===== src/rtl/spike_fusion.sv =====
// spike_fusion: k-of-N coincidence fusion of per-sample detector flags.
// Each enabled detector hit is stretched over WIN valid samples. A fused event
// fires when at least vote_k stretched hits overlap. After an event the block
// ignores REFRAC valid samples and counts events in a saturating counter.
// Optional feature: define FUSION_TIMESTAMP_EN to add a free-running sample
// counter and the ts_out port carrying the index of the triggering sample.
module spike_fusion #(
   parameter int N_DET  = 4,
   parameter int WIN    = 8,
   parameter int REFRAC = 32,
   parameter int CNT_W  = 16
`ifdef FUSION_TIMESTAMP_EN
   ,
   parameter int TS_W   = 32
`endif
) (
   input  logic                       clk,
   input  logic                       rst,
   input  logic                       sample_valid,
   input  logic [N_DET-1:0]           det_in,
   input  logic [N_DET-1:0]           det_mask,
   input  logic [$clog2(N_DET+1)-1:0] vote_k,
   output logic                       spike_out,
   output logic [N_DET-1:0]           spike_src,
   output logic                       busy,
   output logic [CNT_W-1:0]           event_count
`ifdef FUSION_TIMESTAMP_EN
   ,
   output logic [TS_W-1:0]            ts_out
`endif
);

   localparam int VW  = $clog2(N_DET + 1);
   localparam int SCW = $clog2(WIN + 1);
   localparam int RCW = $clog2(REFRAC + 1);

   localparam logic StArmed  = 1'b0;
   localparam logic StRefrac = 1'b1;

   logic             state;
   logic [RCW-1:0]   refr_cnt;
   logic [SCW-1:0]   cnt [N_DET];
   logic [N_DET-1:0] act;
   logic [VW-1:0]    votes;
   logic             k_ok;
   logic             trigger;

   // Active vector: fresh enabled hits on this sample plus still-stretched hits.
   always_comb begin
      act   = det_in & det_mask & {N_DET{sample_valid}};
      votes = '0;
      for (int i = 0; i < N_DET; i++) begin
         if (cnt[i] != '0) act[i] = 1'b1;
      end
      for (int i = 0; i < N_DET; i++) begin
         votes = votes + VW'(act[i]);
      end
   end

   // Trigger decision; vote_k of 0 or above N_DET disables fusion.
   always_comb begin
      k_ok    = (vote_k != '0) && (vote_k <= VW'(N_DET));
      trigger = (state == StArmed) && sample_valid && k_ok && (votes >= vote_k);
   end

   assign busy = (state == StRefrac);

   // Per-detector stretch counters; masking clears even without a valid sample,
   // and the event consumes every pending hit.
   always_ff @(posedge clk) begin
      for (int i = 0; i < N_DET; i++) begin
         if (!rst) begin
            cnt[i] <= '0;
         end else if (!det_mask[i] || (state == StRefrac) || trigger) begin
            cnt[i] <= '0;
         end else if (sample_valid) begin
            if (det_in[i]) begin
               cnt[i] <= SCW'(WIN);
            end else if (cnt[i] != '0) begin
               cnt[i] <= cnt[i] - 1'b1;
            end
         end
      end
   end

   // Armed/refractory FSM with the registered event outputs.
   always_ff @(posedge clk) begin
      if (!rst) begin
         state       <= StArmed;
         refr_cnt    <= '0;
         spike_out   <= 1'b0;
         spike_src   <= '0;
         event_count <= '0;
      end else begin
         spike_out <= trigger;
         case (state)
            StArmed: begin
               if (trigger) begin
                  state     <= StRefrac;
                  refr_cnt  <= RCW'(REFRAC);
                  spike_src <= act;
                  if (event_count != {CNT_W{1'b1}}) begin
                     event_count <= event_count + 1'b1;
                  end
               end
            end
            StRefrac: begin
               if (sample_valid) begin
                  refr_cnt <= refr_cnt - 1'b1;
                  // The sample taking the counter 1->0 is the last one ignored.
                  if (refr_cnt == RCW'(1)) state <= StArmed;
               end
            end
            default: state <= StArmed;
         endcase
      end
   end

`ifdef FUSION_TIMESTAMP_EN
   logic [TS_W-1:0] sample_cnt;

   // Free-running sample index; ts_out captures the index of the trigger sample.
   always_ff @(posedge clk) begin
      if (!rst) begin
         sample_cnt <= '0;
         ts_out     <= '0;
      end else begin
         if (sample_valid) sample_cnt <= sample_cnt + 1'b1;
         if (trigger) ts_out <= sample_cnt;
      end
   end
`endif

endmodule


===== config.mk =====
export PLATFORM = ihp-sg13g2
export DESIGN_NAME = spike_fusion
export DESIGN_NICKNAME = d
export VERILOG_FILES = /design/src/rtl/spike_fusion.sv
export SDC_FILE = /design/constraint.sdc
export NUM_CORES = 1
export LEC_CHECK = 0
export BUFFER_PORTS_ARGS = -buffer_cell sg13g2_buf_2
export CORE_ASPECT_RATIO = 1.2
export CORE_UTILIZATION = 61
export DETAILED_ROUTE_END_ITERATION = 6
export PLACE_DENSITY = 0.85
export SYNTH_ARGS = -nofsm -noshare
export SYNTH_HDL_FRONTEND = slang
export SYNTH_SLANG_ARGS = --single-unit

===== constraint.sdc =====
create_clock -name clk -period 3.9 [get_ports clk]
set_input_delay 0.39 -clock clk [delete_from_list [all_inputs] [get_ports clk]]
set_output_delay 0.39 -clock clk [all_outputs]
set_load 0.05 [all_outputs]

# After elaboration in Yosys (flattened, before gate mapping)
# Memories as Yosys holds them, arrays and structs flattened.
# Cells that the tools add are included.
[totals]
register_bits = 28
mem_bits_rw = 16
input_bits = 14
output_inout_bits = 22
word_cells = 140
mem_count = 1
[classes]
n_addsub = 9
order_cmp = 2
eq_ne = 4
n_mux = 80
bitwise_logic = 15
reduce_logical = 24
[mem_list]
columns = ["memory", "words", "width", "rd", "rd_clocked_by_memory_dff", "write_ports", "line", "source"]
rows = [
  ["cnt", 4, 4, 4, 0, 4, "42", "logic [SCW-1:0] cnt [N_DET];"],
]
[op_table]
columns = ["operator", "count"]
rows = [
  ["two-way mux 1 bit", 64],
  ["two-way mux 4 bit", 12],
  ["adder 16 x 1 -> 16 bit (second input constant)", 1],
  ["inequality test 16 bit (second input constant)", 1],
  ["nonzero test 4 bit", 4],
  ["subtractor 4 x 1 -> 4 bit (second input constant)", 4],
  ["two-way mux 6 bit", 2],
  ["OR 1 bit", 12],
  ["case mux 6 bit (2 select lines)", 1],
  ["bitwise AND 4 bit", 2],
  ["logical OR 1 bit", 8],
  ["equality test 6 x 1 -> 1 bit (second input constant)", 1],
  ["subtractor 6 x 1 -> 6 bit (second input constant)", 1],
  ["logical AND 1 bit", 4],
  ["logical NOT 1 bit", 4],
  ["inequality test 2 bit (second input constant)", 2],
  ["AND reduction 2 bit", 2],
  ["adder 2 x 1 -> 3 bit", 1],
  ["adder 3 x 1 -> 3 bit", 1],
  [">= comparator 3 bit", 1],
  ["<= comparator 3 bit (second input constant)", 1],
  ["AND reduction 3 bit", 1],
  ["nonzero test 3 bit", 1],
  ["adder 1 x 1 -> 2 bit", 1],
  ["2 further kinds", 2],
]

# Longest topological paths before layout
[depth]
depth_word = 15
depth_mapped = 10

# Worst setup path before layout
# OpenSTA, ideal clock, no wires.
[synth_path]
path_kind = "input-to-reg"
startpoint = "input port sample_valid"
endpoint = "register spike_src[2]"
t_arrival_ns = 1.504
t_required_ns = 3.771
setup_slack_ns = 2.267
stages = 10
path_cell_list = "buf_8 -> nand3_1 -> a22oi_1 -> o21ai_1 -> a221oi_1 -> a21o_1 -> buf_4 -> buf_8 -> nor2_1 -> nor3_1"
[synth_between]
elab_chain_len = 8
word_cells_on_any_way = 13
classes_between = "add/sub: 3; order compare: 1; mux: 4; bitwise: 1; reduce/logical: 4"
[synth_rtl]
columns = ["item", "line", "source"]
rows = [
  ["start: declaration", "19", "input logic sample_valid,"],
  ["bitwise AND 4 bit", "50", "act = det_in & det_mask & {N_DET{sample_valid}};"],
  ["two-way mux 1 bit", "53", "if (cnt[i] != '0) act[i] = 1'b1;"],
  ["adder 1 x 1 -> 2 bit", "56", "votes = votes + VW'(act[i]);"],
  ["adder 2 x 1 -> 3 bit", "56", ""],
  ["adder 3 x 1 -> 3 bit", "56", ""],
  [">= comparator 3 bit", "63", "trigger = (state == StArmed) && sample_valid && k_ok && (votes >= vote_k);"],
  ["logical AND 1 bit", "63", ""],
  ["AND reduction 2 bit (no source line)", "--", ""],
  ["end signal: assignment", "101", "spike_src <= act;"],
  ["end: declaration", "24", "output logic [N_DET-1:0] spike_src,"],
]
# Several ways; a longest one is shown, not always the timed one.
# A chain may end at the register's enable or synchronous reset.

# Final worst setup path
[layout_path]
startpoint = "input port sample_valid"
endpoint = "register event_count[14]"
[layout_between]
elab_chain_len = 8
word_cells_on_any_way = 13
classes_between = "add/sub: 3; order compare: 1; mux: 4; bitwise: 1; reduce/logical: 4"
[layout_rtl]
columns = ["item", "line", "source"]
rows = [
  ["bitwise AND 4 bit", "50", ""],
  ["two-way mux 1 bit", "53", ""],
  ["adder 1 x 1 -> 2 bit", "56", ""],
  ["adder 2 x 1 -> 3 bit", "56", ""],
  ["adder 3 x 1 -> 3 bit", "56", ""],
  [">= comparator 3 bit", "63", ""],
  ["logical AND 1 bit (*)", "63", ""],
  ["AND reduction 3 bit (no source line) (*)", "--", ""],
  ["end signal: assignment", "103", "event_count <= event_count + 1'b1;"],
  ["end: declaration", "26", "output logic [CNT_W-1:0] event_count"],
]
# Mark *: on every way between the ends. The rest lies on a longest branch, timed or not.

==> results.py <==
metrics = {
    "placed_design": {
        "port_buffers": 35,
        "gp_congestion": 0.4985,
        "post-dp-hpwl_microns": 6382,
    },
    "worst_setup_path": {
        "cp-start-kind": "input pin",
        "crit_slowest_cell": "a221oi_1",
        "slowest_delay_ns": 0.36,
        "endpoint_kind": "register",
        "crit_chain": "buf_2, buf_1, buf_1, nand3_1, nand2_1, nor2_1, a221oi_1, a21o_1, buf_1, nand2b_1, a221oi_1",
        "crit_type": "in -> reg",
        "critical_path.most_common_cell": "buf_1",
        "crit_fanout": 8,
        "worstPathArrival_ns": 2.21,
        "reg2regPathDepth": 8,
        "required_ns": 3.99,
    },
    "power": {
        "internal_power_mw": 0.7345,
        "switching_share_pct": 17.86,
        "cellPowerDensity_nw_per_um2": 168.1,
        "total_power_mw": 0.8943,
        "p_comb_share_pct": 8.7,
        "power_frac_seq_pct": 70.2,
        "p_sw_mw": 0.1597,
        "vdd_drop_max_v": 0.001105,
        "power_frac_clock_pct": 21.1,
        "p_leak_nw": 133.8,
    },
    "floorplanning": {
        "initial_core_util_pct": 64.35,
        "core_region_area_sq_um": 7141,
        "ios": 36,
        "fp.dieW_microns": 114.2,
        "die_h_microns": 130.1,
        "tap_cells": 0,
        "row_count": 24,
        "die-area_sq_um": 14860,
    },
    "clock_tree": {
        "cts.sinks": 44,
        "cts_buffers": 9,
        "htree_levels": 3,
        "clk_pin_slew_worst_paths_ns": 0.04,
        "post_cts_resized": 0,
        "cts-root-buf": "buf_4",
        "clk_latency_ns": 0.23,
        "cts_tree": "done",
        "hold_buffers": 0,
        "postCtsSetupRepairBufs": 0,
        "cts_buffer_depth": 2,
    },
    "logic_synthesis": {
        "avgSynthCellArea_sq_um": 15.07,
        "ys_ff_latch": 44,
        "synth_cell_types": 30,
        "synth_area_leaders": "dfrbpq_1 47%, nor2_1 6.6%, o21ai_1 4.9%",
        "ys_warn_count": 1,
        "syn_area_sq_um": 4596,
        "synth_area_leader_cell": "dfrbpq_1",
        "yosys.area.top_type_share_pct": 46.91,
        "synthCells": 305,
        "seq_area_frac_synth_pct": 46.91,
        "synth_ff_type": "dfrbpq_1",
    },
    "timing": {
        "grt_setup_unrepaired": "no",
        "timing.final.crit_share_pct": 54.37,
        "slew_headroom_pct": 83.54,
        "drv_fanout": 0,
        "fmax_mhz": 471.6,
        "finalSetupTns_ns": 0,
        "tightest_slew_ns": 0.4127,
        "final-hold-violation-count": 0,
        "setup_viol": 0,
        "final_max_slew_viol_count": 0,
        "min_period_ns": 2.120,
        "finClkSkew_ns": 0.006770,
    },
    "finish": {
        "n_fill_cell": 350,
        "antennaDiodeCount": 0,
        "num-nets-final": 407,
        "syn2layout_area_growth_pct": 15.75,
        "drive_gt1_share_pct": 12.15,
    },
    "detailed_routing": {
        "first_pass_iters": 4,
        "num_vias": 2344,
        "drt_wl_total_microns": 8072,
        "wl_metal2_microns": 4501,
        "routed-wl-metal4_microns": 285,
        "routedWlPerCell_microns": 20.44,
        "ant_nets": 0,
        "drc": 0,
        "initialDrtViolationCount": 209,
        "avgViaCountPerCell": 5.934,
        "dr.max_layer_used": "Metal5",
        "route.metal3.wl_microns": 3280,
    },
    "status": {
        "status": "complete, no violations",
    },
    "job": {
        "cap_violations": 0,
    },
    "hold_path": {
        "worstHoldPathCells": 2,
        "hold_class": "reg -> reg",
    },
    "global_route": {
        "grt_max_degree": 9,
        "grt_pass1_wl_microns": 13100,
        "grt_pass1_vias": 2266,
        "grt_overflow": 0,
        "antenna_found_initial": 0,
        "grt_usage_pct": 7.663,
    },
}
[layout by cell type, fill, tap and decap left out, types with 17 or more instances in the layout]
| cell | instances |
|---|---|
| o21ai_1 | 25 |
| inv_1 | 21 |
| dfrbpq_1 | 44 |
| nand3_1 | 20 |
| buf_2 | 35 |
| nand4_1 | 19 |
| nor2_1 | 42 |
| a21oi_1 | 17 |
| nand2_1 | 21 |
| tiehi | 44 |
[logic make-up (layout without fill, tap and decap cells)]
kind of cell / after synthesis / in the layout / share of synthesized area, %
flip-flops: 44 / 44 / 46.91
AND/OR/NAND/NOR: 162 / 162 / 32.38
AO/OA/AOI/OAI: 62 / 62 / 13.49
other: 1 / 44 / 0.1579
XOR/XNOR: 6 / 6 / 1.895
buffers and inverters: 30 / 77 / 5.172
[Yosys cell counts (3+ instances only)]
| master | instances |
|---|---|
| and2_1 | 6 |
| nor3_1 | 16 |
| o21ai_1 | 25 |
| nand2b_1 | 14 |
| nand3_1 | 20 |
| nor2_1 | 42 |
| dfrbpq_1 | 44 |
| nand4_1 | 19 |
| nor4_2 | 3 |
| and3_1 | 4 |
| a22oi_1 | 12 |
| a21o_1 | 4 |
| buf_1 | 7 |
| a221oi_1 | 3 |
| and4_1 | 4 |
| a21oi_1 | 17 |
| nand2_1 | 21 |
| xor2_1 | 4 |
| inv_1 | 17 |
| nor4_1 | 7 |
[worst paths after layout]
kind                      from              end  slack, ns
setup / recovery  sample_valid  event_count[14]       1.78
hold / removal    spike_src[2]     spike_src[2]       0.32
setup reg to reg     cnt[1][0]  event_count[14]       2.06
hold reg to reg   spike_src[2]     spike_src[2]       0.32
[worst max-delay path: cells and delay by family]
| family | cells | cell delay, ns |
|---|---|---|
| buf+inv | 4 | 0.62 |
| simple gates | 4 | 0.40 |
| compound gates | 3 | 0.81 |
[final cells by class]
type                            instances  area, sq um  area share (%)
Multi-Input combinational cell        230         2195           41.27
Sequential cell                        44         2156           40.52
Timing Repair Buffer                   47        404.6           7.606
Tie cell                               44        319.3           6.003
Clock buffer                            9        130.6           2.456
Inverter                               17        92.53           1.739
Clock inverter                          4        21.77          0.4093
[power groups by stage]
| stage | Sequential [mW] | Combinational (mW) | Clock (mW) |
|---|---|---|---|
| floorplan | 0.639 | 0.0533 | 0 |
| global placement | 0.636 | 0.0743 | 0 |
| detailed placement | 0.636 | 0.0761 | 0 |
| CTS | 0.628 | 0.0762 | 0.194 |
| global route | 0.628 | 0.0868 | 0.211 |
| finish | 0.628 | 0.0778 | 0.188 |
[stage by stage]
stage	setup slack (ns)	hold WS (ns)	cell area (sq um)	instances	util, %
CTS	1.826	0.3210	5320	395	74.49
global route	1.572	0.3273	5320	395	74.49
finish	1.780	0.3195	5320	395	74.49
detailed placement	1.585	0.3081	5167	382	72.36
global placement	1.696	0.3055	5167	382	72.36
floorplan	2.267	0.2882	4908	348	-
[routing by layer]
metal	vias to the layer above	track usage (%)
Metal5	-	0
Metal4	2	0
Metal3	68	10.98
Metal2	1019	20.52
Metal1	1255	-
[registers in the layout (all words and copies together), names as in the netlist]
register / flops
spike_src: 4
busy: 1
refr_cnt: 6
cnt: 16
event_count: 16
spike_out: 1
Note: power is estimated with default switching activity, not from simulation.
